$ cat config.mk
export PLATFORM = asap7
export DESIGN_NAME = uart_config_sequencer
export DESIGN_NICKNAME = d
export VERILOG_FILES = /design/src/rtl/uart_config_sequencer.sv
export SDC_FILE = /design/constraint.sdc
export NUM_CORES = 1
export LEC_CHECK = 0
export BUFFER_PORTS_ARGS = -buffer_cell BUFx2_ASAP7_75t_R
export CAP_MARGIN = 10
export CORE_MARGIN = 2
export CORE_UTILIZATION = 45
export CORNER = TC
export CTS_BUF_LIST = BUFx8_ASAP7_75t_R
export DETAILED_ROUTE_END_ITERATION = 10
export PLACE_DENSITY = 0.66
export SLEW_MARGIN = 0
export SYNTH_ARGS = -nofsm -noshare
export SYNTH_HDL_FRONTEND = slang
export SYNTH_SLANG_ARGS = --single-unit
$ cat constraint.sdc
# times in ps, capacitances in fF
create_clock -name clk_i -period 409 [get_ports clk_i]
set_input_delay 20.45 -clock clk_i [delete_from_list [all_inputs] [get_ports clk_i]]
set_output_delay 20.45 -clock clk_i [all_outputs]
set_load 1 [all_outputs]
$ cat src/rtl/uart_config_sequencer.sv
// Master-side UART configuration sequencer: sends four config packets through the TX FIFO, awaiting an ack for each.
// Optional UART_CFG_SANITIZE_EN replaces reserved parity/stop options with 2'b00 and flags cfg_error_o.
module uart_config_sequencer #(
    parameter int unsigned TIMEOUT_CYCLES = 2_500_000,
    parameter int unsigned MAX_RETRY      = 3,
    parameter logic [7:0]  ACKN_PKT       = 8'hA5,
    parameter logic [3:0]  DATA_WIDTH_ID  = 4'h1,
    parameter logic [3:0]  PARITY_MODE_ID = 4'h2,
    parameter logic [3:0]  STOP_BITS_ID   = 4'h3,
    parameter logic [3:0]  END_CONFIG_ID  = 4'hF
) (
    input  logic       clk_i,
    input  logic       rst_n_i,
    input  logic       start_i,
    input  logic [1:0] cfg_data_width_i,
    input  logic [1:0] cfg_parity_mode_i,
    input  logic [1:0] cfg_stop_bits_i,
    input  logic       tx_fifo_full_i,
    output logic       tx_fifo_write_o,
    output logic [7:0] tx_data_o,
    input  logic       rx_fifo_empty_i,
    input  logic [7:0] rx_data_i,
    output logic       rx_fifo_read_o,
    output logic       busy_o,
    output logic       data_stream_mode_o,
    output logic       done_o,
    output logic       fail_o,
    output logic [1:0] retry_cnt_o,
    output logic       cfg_error_o
);

    localparam int unsigned        TIMER_W     = $clog2(TIMEOUT_CYCLES);
    localparam logic [TIMER_W-1:0] TIMER_LAST  = TIMER_W'(TIMEOUT_CYCLES - 1);
    localparam logic [1:0]         RETRY_LIMIT = 2'(MAX_RETRY);
    localparam logic [1:0]         LAST_IDX    = 2'd3;

    typedef enum logic [2:0] {
        IDLE,
        SEND,
        WAIT_ACK,
        DONE,
        FAIL
    } state_t;

    state_t             state;
    logic [1:0]         idx;
    logic [1:0]         retry;
    logic [TIMER_W-1:0] timer;

    logic [1:0] opt_width;
    logic [1:0] opt_parity;
    logic [1:0] opt_stop;

    logic [1:0] parity_clean;
    logic [1:0] stop_clean;
    logic       illegal_opt;

`ifdef UART_CFG_SANITIZE_EN
    always_comb begin
        parity_clean = cfg_parity_mode_i;
        stop_clean   = cfg_stop_bits_i;
        illegal_opt  = 1'b0;
        if (cfg_parity_mode_i == 2'b11) begin
            parity_clean = 2'b00;
            illegal_opt  = 1'b1;
        end
        if (cfg_stop_bits_i == 2'b11) begin
            stop_clean  = 2'b00;
            illegal_opt = 1'b1;
        end
    end
`else
    always_comb begin
        parity_clean = cfg_parity_mode_i;
        stop_clean   = cfg_stop_bits_i;
        illegal_opt  = 1'b0;
    end
`endif

    function automatic logic [7:0] packet_byte(input logic [1:0] sel, input logic [1:0] width,
                                               input logic [1:0] parity, input logic [1:0] stop);
        case (sel)
            2'd0:    return {DATA_WIDTH_ID, 2'b00, width};
            2'd1:    return {PARITY_MODE_ID, 2'b00, parity};
            2'd2:    return {STOP_BITS_ID, 2'b00, stop};
            default: return {END_CONFIG_ID, 4'b0000};
        endcase
    endfunction

    // Options are pure data: captured on the accepted start, never reset.
    always_ff @(posedge clk_i) begin
        if (state == IDLE && start_i) begin
            opt_width  <= cfg_data_width_i;
            opt_parity <= parity_clean;
            opt_stop   <= stop_clean;
        end
    end

    always_ff @(posedge clk_i or negedge rst_n_i) begin
        if (!rst_n_i) begin
            state           <= IDLE;
            idx             <= 2'd0;
            retry           <= 2'd0;
            timer           <= '0;
            tx_fifo_write_o <= 1'b0;
            tx_data_o       <= 8'h00;
            busy_o          <= 1'b0;
            done_o          <= 1'b0;
            fail_o          <= 1'b0;
            cfg_error_o     <= 1'b0;
        end else begin
            tx_fifo_write_o <= 1'b0;
            done_o          <= 1'b0;
            fail_o          <= 1'b0;
            cfg_error_o     <= 1'b0;
            case (state)
                IDLE: begin
                    if (start_i) begin
                        state       <= SEND;
                        idx         <= 2'd0;
                        retry       <= 2'd0;
                        busy_o      <= 1'b1;
                        cfg_error_o <= illegal_opt;
                    end
                end
                SEND: begin
                    if (!tx_fifo_full_i) begin
                        tx_fifo_write_o <= 1'b1;
                        tx_data_o       <= packet_byte(idx, opt_width, opt_parity, opt_stop);
                        timer           <= '0;
                        state           <= WAIT_ACK;
                    end
                end
                WAIT_ACK: begin
                    // A byte present in the timeout cycle wins over the timeout.
                    if (!rx_fifo_empty_i) begin
                        if (rx_data_i == ACKN_PKT) begin
                            if (idx == LAST_IDX) begin
                                state  <= DONE;
                                done_o <= 1'b1;
                            end else begin
                                idx   <= idx + 2'd1;
                                retry <= 2'd0;
                                state <= SEND;
                            end
                        end else begin
                            state  <= FAIL;
                            fail_o <= 1'b1;
                        end
                    end else if (timer == TIMER_LAST) begin
                        if (retry == RETRY_LIMIT) begin
                            state  <= FAIL;
                            fail_o <= 1'b1;
                        end else begin
                            retry <= retry + 2'd1;
                            state <= SEND;
                        end
                    end else if (!tx_fifo_write_o) begin
                        // The strobe cycle is not counted: the wait starts once the byte sits in the FIFO.
                        timer <= timer + 1'b1;
                    end
                end
                DONE, FAIL: begin
                    state  <= IDLE;
                    busy_o <= 1'b0;
                end
                default: state <= IDLE;
            endcase
        end
    end

    assign rx_fifo_read_o     = (state == WAIT_ACK) && !rx_fifo_empty_i;
    assign data_stream_mode_o = busy_o;
    assign retry_cnt_o        = retry;

endmodule

# Yosys cells after proc, flatten, opt, wreduce, memory -nomap -nowiden
# Index checks and enable logic that the tools add are counted.
dict set report word_totals {
  out_inout_bits 17
  word_cells 91
  reg_bits 47
  input_bits 19
}
dict set report classes {
  n_mux 38
  n_addsub 3
  reduce_logical 15
  n_eq_ne 22
  bitwise 1
}
# op count
set op_table {}
lappend op_table {{two-way mux 22 bit} 4}
lappend op_table {{one-hot mux 22 bit (2 select lines)} 1}
lappend op_table {{one-hot mux 8 bit (3 select lines)} 1}
lappend op_table {{adder 22 x 1 -> 22 bit (second input constant)} 1}
lappend op_table {{== test 22 bit (second input constant)} 1}
lappend op_table {{two-way mux 2 bit} 10}
lappend op_table {{two-way mux 3 bit} 6}
lappend op_table {{inequality test 2 bit (second input constant)} 8}
lappend op_table {{two-way mux 1 bit} 12}
lappend op_table {{inequality test 3 bit (second input constant)} 4}
lappend op_table {{AND reduction 5 bit} 2}
lappend op_table {{one-hot mux 3 bit (3 select lines)} 1}
lappend op_table {{== test 8 bit (second input constant)} 1}
lappend op_table {{one-hot mux 2 bit (2 select lines)} 2}
lappend op_table {{== test 2 bit (second input constant)} 3}
lappend op_table {{== test 3 x 2 -> 1 bit (second input constant)} 2}
lappend op_table {{AND reduction 6 bit} 1}
lappend op_table {{nonzero test 2 bit} 3}
lappend op_table {{adder 2 x 1 -> 2 bit (second input constant)} 2}
lappend op_table {{AND reduction 2 bit} 2}
lappend op_table {{== test 3 x 1 -> 1 bit (second input constant)} 1}
lappend op_table {{== test 3 bit (second input constant)} 1}
lappend op_table {{zero test 3 bit} 1}
lappend op_table {{AND reduction 3 bit} 1}
lappend op_table {{other kinds (7)} 8}

# Depth between registers and ports, before layout
# Gate-level depths: netlist of run 1.
dict set report depth {
  ltp_word 5
  ltp_mapped 9
  depth_no_buf 6
}

# Worst setup path before layout of run 1
# OpenSTA, ideal clock, no wires.
dict set report synth_timing {
  kind {register to register}
  start {register timer[0]}
  end {register timer[21]}
  setup_ps 27.9
  stages_incl_launch_ff 9
  slack_ps 41.8
  period_less_slack_ps 367.2
  n_path_buf 2
  required_time_ps 381.1
  arrival_ps 339.4
  cell_sequence {DFFASRHQNx1 > OR5x1 > BUFx6f > OR4x1 > BUFx6f > OR3x2 > OR4x1 > OR3x1 > OAI21x1}
}
dict set report synth_between {
  elab_chain_len 5
  word_cells_on_any_way 8
  classes_between {1 x add/sub; 2 x eq/ne; 4 x mux; 1 x reduce/logical}
}
# element line_no
set synth_rtl {}
lappend synth_rtl {{start: declaration} 48} ;# logic [TIMER_W-1:0] timer;
lappend synth_rtl {{start signal: assignment} 160} ;# timer <= timer + 1'b1;
lappend synth_rtl {{adder 22 x 1 -> 22 bit} 160}
lappend synth_rtl {{two-way mux 22 bit} 158} ;# end else if (!tx_fifo_write_o) begin
lappend synth_rtl {{two-way mux 22 bit} 150} ;# end else if (timer == TIMER_LAST) begin
lappend synth_rtl {{two-way mux 22 bit} 136} ;# if (!rx_fifo_empty_i) begin
lappend synth_rtl {{one-hot mux 22 bit (2 select lines)} 116} ;# case (state)
# Several ways; a longest one is shown, not always the timed one. The select of a mux whose other input is x is not followed.
# A chain may end at the register's enable or synchronous reset.

# Final worst setup path of run 1
dict set report layout_timing {
  start {register timer[1]}
  end {register timer[5]}
}
# The elaborated chain is that of the path after synthesis.

==> flow_summary_export.csv, run 1 <==
group,metric,value,unit
synthesis,yosys-top-cells-area,"DFFASRHQNx1, AO21x1, DFFHQNx1",
critical_path,critPathMaxFanout,12,
timing,tns,0,ps
critical_path,start_kind,"flop",
clocking,clock_latency,50,ps
place,place_inst,408,
finish,syn_to_final_growth,17.4,%
global_routing,grt.overflow.total,0,
clocking,cts_buffer_depth,2,
global_routing,grt.m3_usage,11.4,%
critical_path,cp.arrival,401,ps
clocking,root_buffer,"BUFx8",
timing,max-slew-margin-rel,47.6,%
timing,max_slew.worst_pin.slew,168,ps
global_routing,grt_max_degree,39,
clocking,cts_buffers,5,
floorplan,core,80.4,um^2
timing,fin_crit,369,ps
clocking,cts_hold_buf,5,
place,dp_hpwl,548,um
synthesis,ys_ff_latch,44,
routing,drc,0,
global_routing,grt_pass1_wl,1210,um
finish,layout.nets,373,
critical_path,r2r_setup_slack,40,ps
synthesis,syn-cell-area,37.3,um^2
routing,via_per_inst,6.48,
timing,hold_viol,0,
power_and_ir_drop,power_density,10200,nW/um^2
synthesis,ys_seq_area_share,43.3,%
critical_path,crit_path_end_kind,"flop",
global_routing,grt_pass1_vias,2655,
timing,fin_crit_sh,90.3,%
clocking,cts_max_level,2,
routing,vias,2727,
routing,route.m3.wl,371,um
finish,drive_above_1_share,24.5,%
synthesis,yosys.cell_types.count,30,
power_and_ir_drop,power.leakage,30.4,nW
critical_path,startpoint,"timer[1]$_DFFE_PN0P_",
flow_run,cap_violations,0,
critical_path,reg2reg_from,"timer[1]$_DFFE_PN0P_",
finish,final_common_cell,"INVx1",
clocking,cts_tree,"built",
routing,wl_m4,57,um
place,gp_congestion,0.549,
floorplan,rows,33,
floorplan,start_util,46.4,%
routing,drtAntennaViolNets,0,
floorplan,die_area,172,um^2
synthesis,yosysTopAreaCell,"DFFASRHQNx1",
synthesis,synth_warnings,1,
global_routing,busiest_layer,"M3",
place,port_buffers,32,
critical_path,required,441,ps
synthesis,synthCells,283,
min_path,holdCritPathClass,"input pin to async pin",
timing,max_clock_freq,2710,MHz
finish,final_cells,421,
power_and_ir_drop,ir_drop,3.53,mV
synthesis,syn_area_per_cell,0.132,um^2
timing,rsz0062_at_grt,"no",
routing,post_drt_wl_per_cell,1.71,um
run_status,status,"complete, no violations",
global_routing,use_m4,2.33,%
clocking,clkTransAtPathRegs,19,ps
floorplan,dieWidth,13.1,um
routing,first_pass_iters,4,
synthesis,synth_top_area_share,38.6,%
timing,skew,3.35,ps
routing,wirelength,721,um
floorplan,io_pins,36,
global_routing,track_usage,5.33,%
critical_path,crit_type,"flop to flop",
global_routing,use_m2,10.6,%
critical_path,r2r_cells,6,
routing,drt_iter0_markers,64,
finish,layout_common_cells,"INVx1, DFFASRHQNx1, TIEHIx1",
timing,finalSetupViolCount,0,
clocking,postCtsResizedCells,0,
clocking,clock-sinks,44,
finish,diodes,0,
clocking,cts_setup_buffers,0,
critical_path,rr_endpoint,"timer[5]$_DFFE_PN0P_",
routing,wl_m2,258,um
timing,drv_slew,0,
floorplan,die_h,13.1,um
-- worst max path at each step --
stage | endpoint
after floorplan | timer[21]$_DFFE_PN0P_
after global placement | timer[5]$_DFFE_PN0P_
after detailed placement | timer[5]$_DFFE_PN0P_
after CTS | timer[5]$_DFFE_PN0P_
after global routing | timer[5]$_DFFE_PN0P_
final | timer[5]$_DFFE_PN0P_
-- stage by stage --
step / hold WS (ps) / power (W) / utilization, % / setup WS, ps / instance area, um^2
final: 0.556 / 0.000448 / 54.5 / 39.8 / 43.8
after global routing: 3.45 / 0.000467 / 54.5 / 27.5 / 43.8
after CTS: 3.18 / 0.000450 / 54.5 / 39.8 / 43.8
after detailed placement: 45.7 / 0.000356 / 52.6 / 41.0 / 42.2
after global placement: 45.5 / 0.000355 / 52.6 / 46.3 / 42.2
after floorplan: -0.713 / 0.000324 / - / 41.8 / 39.0
-- cell usage after synthesis --
cell	n
INVx1	39
DFFASRHQNx1	38
AO21x1	32
NAND2x1	19
OR3x1	19
NOR2x1	16
BUFx2	13
OAI21x1	12
OR4x1	12
AND2x2	11
OA21x2	9
AO32x1	8
AND3x1	6
DFFHQNx1	6
OA211x2	6
OR2x2	6
AOI21x1	5
AND4x1	4
NOR3x1	3
OR4x2	3
OR5x1	3
AND5x1	2
BUFx6f	2
OAI22x1	2
XNOR2x2	2
AOI22x1	1
BUFx4f	1
OR3x2	1
TIEHIx1	1
TIELOx1	1
-- worst max-delay path, cell delays in order, from the launching register on --
cell         delay, ps
DFFASRHQNx1         77
OR5x1               78
OR2x2               38
OR4x1               43
NAND2x1             56
AO21x1              33
AO32x1              26
-- sequential cells by signal, summed over array words and instances (netlist names) --
signal	count
fail_o	1
state	3
idx	2
done_o	1
tx_fifo_write_o	1
opt_width	2
timer	22
tx_data_o	5
opt_stop	2
opt_parity	2
busy_o	1
retry_cnt_o	2
-- area by class of cell --
class | count | area [um^2]
fillers | 486 | 36.6
multi-input cells | 182 | 18.0
flip-flops and latches | 44 | 16.2
repair buffers | 41 | 3.05
well taps | 66 | 1.92
tie cells | 41 | 1.79
inverters | 39 | 1.71
clock buffers | 5 | 0.875
clock inverters | 3 | 0.277
-- metal layers --
layer / part of all wire, % / vias up
M1: - / 1074
M2: 36 / 1519
M3: 51 / 106
M4: 7.9 / 28
M5: 4.7 / 0
M6: 0 / 0
M7: 0 / -
-- cell families (layout without fill, tap and decap cells) --
family,after synthesis,in the layout,synth area share [%]
AO/OA/AOI/OAI,75,75,20.8
XOR/XNOR,2,2,0.860
flip-flops,44,44,43.3
other,2,41,0.235
AND/OR/NAND/NOR,105,105,26.5
buffers and inverters,55,88,8.21
-- power by group --
part           total [W]  switching [W]  internal [W]
sequential      0.000159      0.0000235      0.000135
combinational   0.000195       0.000104     0.0000904
clock          0.0000946      0.0000487     0.0000459
Note: power is estimated with default switching activity, not from simulation.
==> inputs of run 2 (changes only) <==
--- a/config.mk
+++ b/config.mk
@@ -7,12 +7,13 @@
 export LEC_CHECK = 0
 export BUFFER_PORTS_ARGS = -buffer_cell BUFx2_ASAP7_75t_R
 export CAP_MARGIN = 10
+export CORE_ASPECT_RATIO = 0.5
 export CORE_MARGIN = 2
 export CORE_UTILIZATION = 45
 export CORNER = TC
 export CTS_BUF_LIST = BUFx8_ASAP7_75t_R
 export DETAILED_ROUTE_END_ITERATION = 10
-export PLACE_DENSITY = 0.66
+export PLACE_DENSITY = 0.74
 export SLEW_MARGIN = 0
 export SYNTH_ARGS = -nofsm -noshare
 export SYNTH_HDL_FRONTEND = slang
==> run 2 against run 1 <==
  * Power shrank 1.6%
  * Die area up 2.6%
  * Sequential cell count did not move
  * Largest power group unchanged
  * Largest cell class unchanged
  * First-iteration DRC count is 13% higher
  * Highest routed layer unchanged
  * Sequential share of layout area is 0.59 points higher
  * Global-route usage is 0.43 points lower
  * Utilization fell by 0.26 points
  * Worst hold slack gained 0.24 ps
  * Via count grew 2.3%
  * Final area decreased by 1.6%
==> flow_summary_export.csv, run 2 (same netlist as run 1, synthesis figures left out) <==
group,metric,value,unit
timing,max_slew.worst_pin.slew,172,ps
critical_path,required,440,ps
routing,vias,2791,
finish,diodes,0,
floorplan,start_util,46.9,%
routing,via_per_inst,6.96,
floorplan,core,79.5,um^2
timing,tns,0,ps
routing,wirelength,705,um
routing,first_pass_iters,2,
finish,drive_above_1_share,24.2,%
global_routing,grt_max_degree,39,
finish,syn_to_final_growth,15.5,%
clocking,root_buffer,"BUFx8",
clocking,cts_setup_buffers,0,
clocking,postCtsResizedCells,0,
floorplan,die_h,10.4,um
clocking,cts_buffers,5,
floorplan,io_pins,36,
critical_path,start_kind,"flop",
critical_path,critPathMaxFanout,12,
floorplan,dieWidth,16.9,um
critical_path,crit_type,"flop to flop",
power_and_ir_drop,finalPower,0.000441,W
finish,final_area,43.1,um^2
power_and_ir_drop,ir_drop,3.65,mV
run_status,status,"complete, no violations",
timing,fin_crit,370,ps
place,place_inst,388,
clocking,cts_max_level,2,
flow_run,cap_violations,0,
clocking,clock-sinks,44,
timing,drv_slew,0,
clocking,clkTransAtPathRegs,17,ps
finish,final_common_cell,"INVx1",
finish,layout_common_cells,"INVx1, DFFASRHQNx1, TIEHIx1",
timing,max-slew-margin-rel,46.3,%
global_routing,grt.overflow.total,0,
floorplan,die_area,176,um^2
critical_path,crit_path_end_kind,"flop",
place,port_buffers,32,
timing,fin_crit_sh,90.5,%
finish,final_cells,401,
clocking,clock_latency,49,ps
routing,drt_iter0_markers,72,
timing,hold_viol,0,
power_and_ir_drop,power.leakage,30.2,nW
place,placedInstanceArea,41.7,um^2
routing,drc,0,
timing,max_clock_freq,2700,MHz
global_routing,track_usage,4.90,%
global_routing,grt_pass1_vias,2560,
clocking,cts_tree,"built",
timing,rsz0062_at_grt,"no",
global_routing,grt_pass1_wl,1150,um
place,gp_congestion,0.544,
power_and_ir_drop,power_density,10200,nW/um^2
routing,post_drt_wl_per_cell,1.76,um
finish,fin_util,54.2,%
min_path,holdCritPathClass,"input pin to async pin",
clocking,cts_buffer_depth,2,
critical_path,cp.arrival,401,ps
routing,drtAntennaViolNets,0,
timing,skew,3.08,ps
timing,finalSetupViolCount,0,
finish,reg_top3,"timer: 22 flops, tx_data_o: 5 flops, state: 3 flops",
finish,largest_reg_flops,22,
clocking,cts_hold_buf,5,
floorplan,rows,23,
finish,layout.nets,373,
place,dp_hpwl,536,um
finish,regMostFlops,"timer",
[run 2: cell types whose count changed in the layout (fill, tap and decap cells not counted)]
| cell | previous run | this run |
|---|---|---|
| INVx5 | 2 | 0 |
| INVx1 | 39 | 40 |
| INVx2 | 0 | 1 |
[run 2: cell type report]
type,instances,area [um^2]
clock inverter,3,0.175
fill,440,36.4
tie,41,1.79
multi-input combinational,182,18.0
clock buffer,5,0.875
tap,46,1.34
inverter,39,1.71
sequential,44,16.2
timing repair buffer,41,3.05
[run 2: report_power, final]
group	internal [W]	total, W	switching (W)	leakage (nW)
Sequential	0.000136	0.000156	0.0000201	7.10
Combinational	0.0000911	0.000199	0.000108	21.7
Clock	0.0000438	0.0000866	0.0000428	1.35
[run 2: final timing paths]
kind / startpoint / end / slack (ps) / cells past startpoint
max: timer[1]$_DFFE_PN0P_ / timer[5]$_DFFE_PN0P_ / 39 / 6
min: rst_n_i / timer[19]$_DFFE_PN0P_ / 0.8 / 1
max reg2reg: timer[1]$_DFFE_PN0P_ / timer[5]$_DFFE_PN0P_ / 39 / 6
min reg2reg: tx_data_o[1]$_DFFE_PN0P_ / tx_data_o[1]$_DFFE_PN0P_ / 57 / 1
max in group asynchronous: rst_n_i / retry_cnt_o[1]$_DFFE_PN0P_ / 372 / 1
min in group clk_i: cfg_stop_bits_i[0] / opt_stop[0]$_DFFE_PP_ / 4 / 3
[run 2: layer usage]
layer / part of all wire, % / vias to the layer above / track usage, % / wire, um
M7: 0 / - / 0 / 0
M6: 0 / 0 / 0 / 0
M5: 5.4 / 0 / 1.97 / 38
M4: 8.8 / 36 / 1.85 / 62
M3: 50 / 158 / 9.61 / 349
M2: 36 / 1523 / 10.5 / 255
M1: - / 1074 / - / -
[run 2: worst max-delay path, stage by stage, from the launching register on]
cell and delay, ps:
DFFASRHQNx1 75, OR5x1 78, OR2x2 38, OR4x1 44
NAND2x1 57, AO21x1 33, AO32x1 26
[run 2: metrics by stage]
| step | setup slack (ps) | hold WS [ps] |
|---|---|---|
| floorplan | 41.8 | -0.713 |
| global placement | 46.3 | 45.4 |
| detailed placement | 40.8 | 45.6 |
| CTS | 39.8 | 2.91 |
| global route | 31.4 | 2.81 |
| finish | 38.7 | 0.792 |
==> inputs of run 3 (changes only) <==
--- a/config.mk
+++ b/config.mk
@@ -14,6 +14,7 @@
 export CTS_BUF_LIST = BUFx8_ASAP7_75t_R
 export DETAILED_ROUTE_END_ITERATION = 10
 export PLACE_DENSITY = 0.74
+export RECOVER_POWER = 50
 export SLEW_MARGIN = 0
 export SYNTH_ARGS = -nofsm -noshare
 export SYNTH_HDL_FRONTEND = slang
==> run 3 against run 2 <==
  * Clock skew unchanged
  * Fmax unchanged
  * Sequential cell count unchanged
  * Critical path depth unchanged
  * Global-route usage unchanged
  * Worst hold slack unchanged
  * Sequential share of layout area about the same
  * Wire length unchanged
  * Clock power about the same
  * Count of clock-buffer cells in the layout unchanged
  * Critical endpoint unchanged
  * Highest routed layer unchanged
==> flow_summary_export.csv, run 3 (same netlist as run 1, synthesis figures left out) <==
group,metric,value,unit
clocking,cts_buffer_depth,2,
critical_path,crit_chain,"OR5x1 -> OR2x2 -> OR4x1 -> NAND2x1 -> AO21x1 -> AO32x1",
routing,post_drt_wl_per_cell,1.76,um
timing,skew,3.08,ps
routing,via_per_inst,6.96,
clocking,cts_tree,"built",
timing,drv_slew,0,
critical_path,cp.arrival,401,ps
floorplan,die_area,176,um^2
floorplan,rows,23,
critical_path,rr_endpoint,"timer[5]$_DFFE_PN0P_",
finish,drive_above_1_share,24.2,%
routing,highest_layer,"M5",
floorplan,die_h,10.4,um
routing,wirelength,705,um
critical_path,critPathTopFamily,"simple AND/OR/NAND/NOR gates",
global_routing,track_usage,4.90,%
floorplan,io_pins,36,
critical_path,max_stage_delay,78,ps
routing,wl_m4,62,um
critical_path,path_buf_inv,0,
routing,drtAntennaViolNets,0,
clocking,clkTransAtPathRegs,17,ps
clocking,clock-sinks,44,
global_routing,grt.overflow.total,0,
routing,drt_iter0_markers,72,
clocking,root_buffer,"BUFx8",
place,place_ws,40.8,ps
floorplan,core,79.5,um^2
finish,diodes,0,
critical_path,reg2reg_from,"timer[1]$_DFFE_PN0P_",
place,dp_hpwl,536,um
global_routing,grt_max_degree,39,
power_and_ir_drop,ir_drop,3.65,mV
timing,finalSetupViolCount,0,
finish,final_common_cell,"INVx1",
critical_path,crit_type,"flop to flop",
clocking,cts_max_level,2,
critical_path,r2r_setup_slack,39,ps
routing,vias,2791,
timing,max_clock_freq,2700,MHz
finish,regMostFlops,"timer",
place,port_buffers,32,
critical_path,start_kind,"flop",
routing,first_pass_iters,2,
critical_path,crit_path_end_kind,"flop",
min_path,holdCritPathClass,"input pin to async pin",
power_and_ir_drop,power.leakage,30.1,nW
finish,n_fill_cell,441,
finish,largest_reg_flops,22,
place,gp_congestion,0.544,
finish,syn_to_final_growth,15.5,%
finish,layout.nets,373,
timing,fin_crit_sh,90.5,%
clocking,clock_latency,49,ps
timing,timing.final.ws_setup,38.7,ps
routing,wl_m2,255,um
finish,reg_top3,"timer: 22 flops, tx_data_o: 5 flops, state: 3 flops",
floorplan,dieWidth,16.9,um
critical_path,r2r_cells,6,
routing,route.m3.wl,349,um
routing,drc,0,
finish,layout_common_cells,"INVx1, DFFASRHQNx1, TIEHIx1, BUFx2, AO21x1",
timing,max_slew.worst_pin.slew,172,ps
critical_path,cp_slowest_cell,"OR5x1",
finish,fin_util,54.2,%
power_and_ir_drop,power_density,10200,nW/um^2
global_routing,grt_pass1_vias,2560,
timing,fin_crit,370,ps
critical_path,critPathMaxFanout,12,
clocking,cts_buffers,5,
global_routing,grt_pass1_wl,1150,um
floorplan,start_util,46.9,%
timing,tns,0,ps
timing,rsz0062_at_grt,"no",
timing,hold_viol,0,
critical_path,required,440,ps
run_status,status,"complete, no violations",
flow_run,cap_violations,0,
timing,max-slew-margin-rel,46.3,%
==> run 3: changes by cell type in the layout (fill, tap and decap cells not counted) <==
| cell | previous run | this run |
|---|---|---|
| BUFx3 | 4 | 3 |
| BUFx2 | 37 | 38 |
==> run 3: power breakdown <==
part / switching [W] / internal, W
logic: 0.000108 / 0.0000906
clock network: 0.0000428 / 0.0000438
registers: 0.0000200 / 0.000136
==> run 3: metrics by stage <==
stage / std cells / hold slack, ps / total power [W] / area, um^2
floorplan: 322 / -0.713 / 0.000324 / 39.0
global placement: 388 / 45.4 / 0.000354 / 41.7
detailed placement: 388 / 45.6 / 0.000357 / 41.7
CTS: 401 / 2.91 / 0.000444 / 43.1
global route: 401 / 2.81 / 0.000459 / 43.1
finish: 401 / 0.792 / 0.000441 / 43.1
==> run 3: final cells by class <==
cell class                      instances  area [um^2]  area share (%)
Clock inverter                          3        0.175           0.406
Tap cell                               46         1.34            3.12
Timing Repair Buffer                   41         3.03            7.04
Clock buffer                            5        0.875            2.03
Sequential cell                        44         16.2            37.5
Multi-Input combinational cell        182         18.0            41.8
Tie cell                               41         1.79            4.17
Inverter                               39         1.71            3.96
==> run 3: repair_timing <==
| action | 4_1_cts | 5_1_grt |
|---|---|---|
| setup buffers | 0 | 0 |
| hold buffers | 5 | 0 |
| resized for setup | 0 | 0 |
| hold endpoints to repair | 5 | 0 |
==> run 3: per-layer routing <==
| metal | vias to the layer above | GRT usage, % |
|---|---|---|
| M4 | 36 | 1.85 |
| M7 | - | 0 |
| M3 | 158 | 9.61 |
| M5 | 0 | 1.97 |
| M1 | 1074 | - |
| M2 | 1523 | 10.5 |
| M6 | 0 | 0 |
==> run 3: worst max path at each step <==
stage                          from                     to  slack [ps]  cells past startpoint
6_report       timer[1]$_DFFE_PN0P_   timer[5]$_DFFE_PN0P_          39                      6
5_1_grt        timer[1]$_DFFE_PN0P_   timer[5]$_DFFE_PN0P_          31                      6
4_1_cts        timer[1]$_DFFE_PN0P_   timer[5]$_DFFE_PN0P_          40                      6
3_5_place_dp   timer[1]$_DFFE_PN0P_   timer[5]$_DFFE_PN0P_          41                      6
3_3_place_gp   timer[1]$_DFFE_PN0P_   timer[5]$_DFFE_PN0P_          46                      6
2_1_floorplan  timer[0]$_DFFE_PN0P_  timer[21]$_DFFE_PN0P_          42                      8
==> run 3: worst reg2reg max path: cells and delay by family (launching register included) <==
| kind | cells | stage delay [ps] |
|---|---|---|
| DFF | 1 | 75 |
| AOI/OAI and AO/OA | 2 | 60 |
| and+or+nand+nor | 4 | 218 |
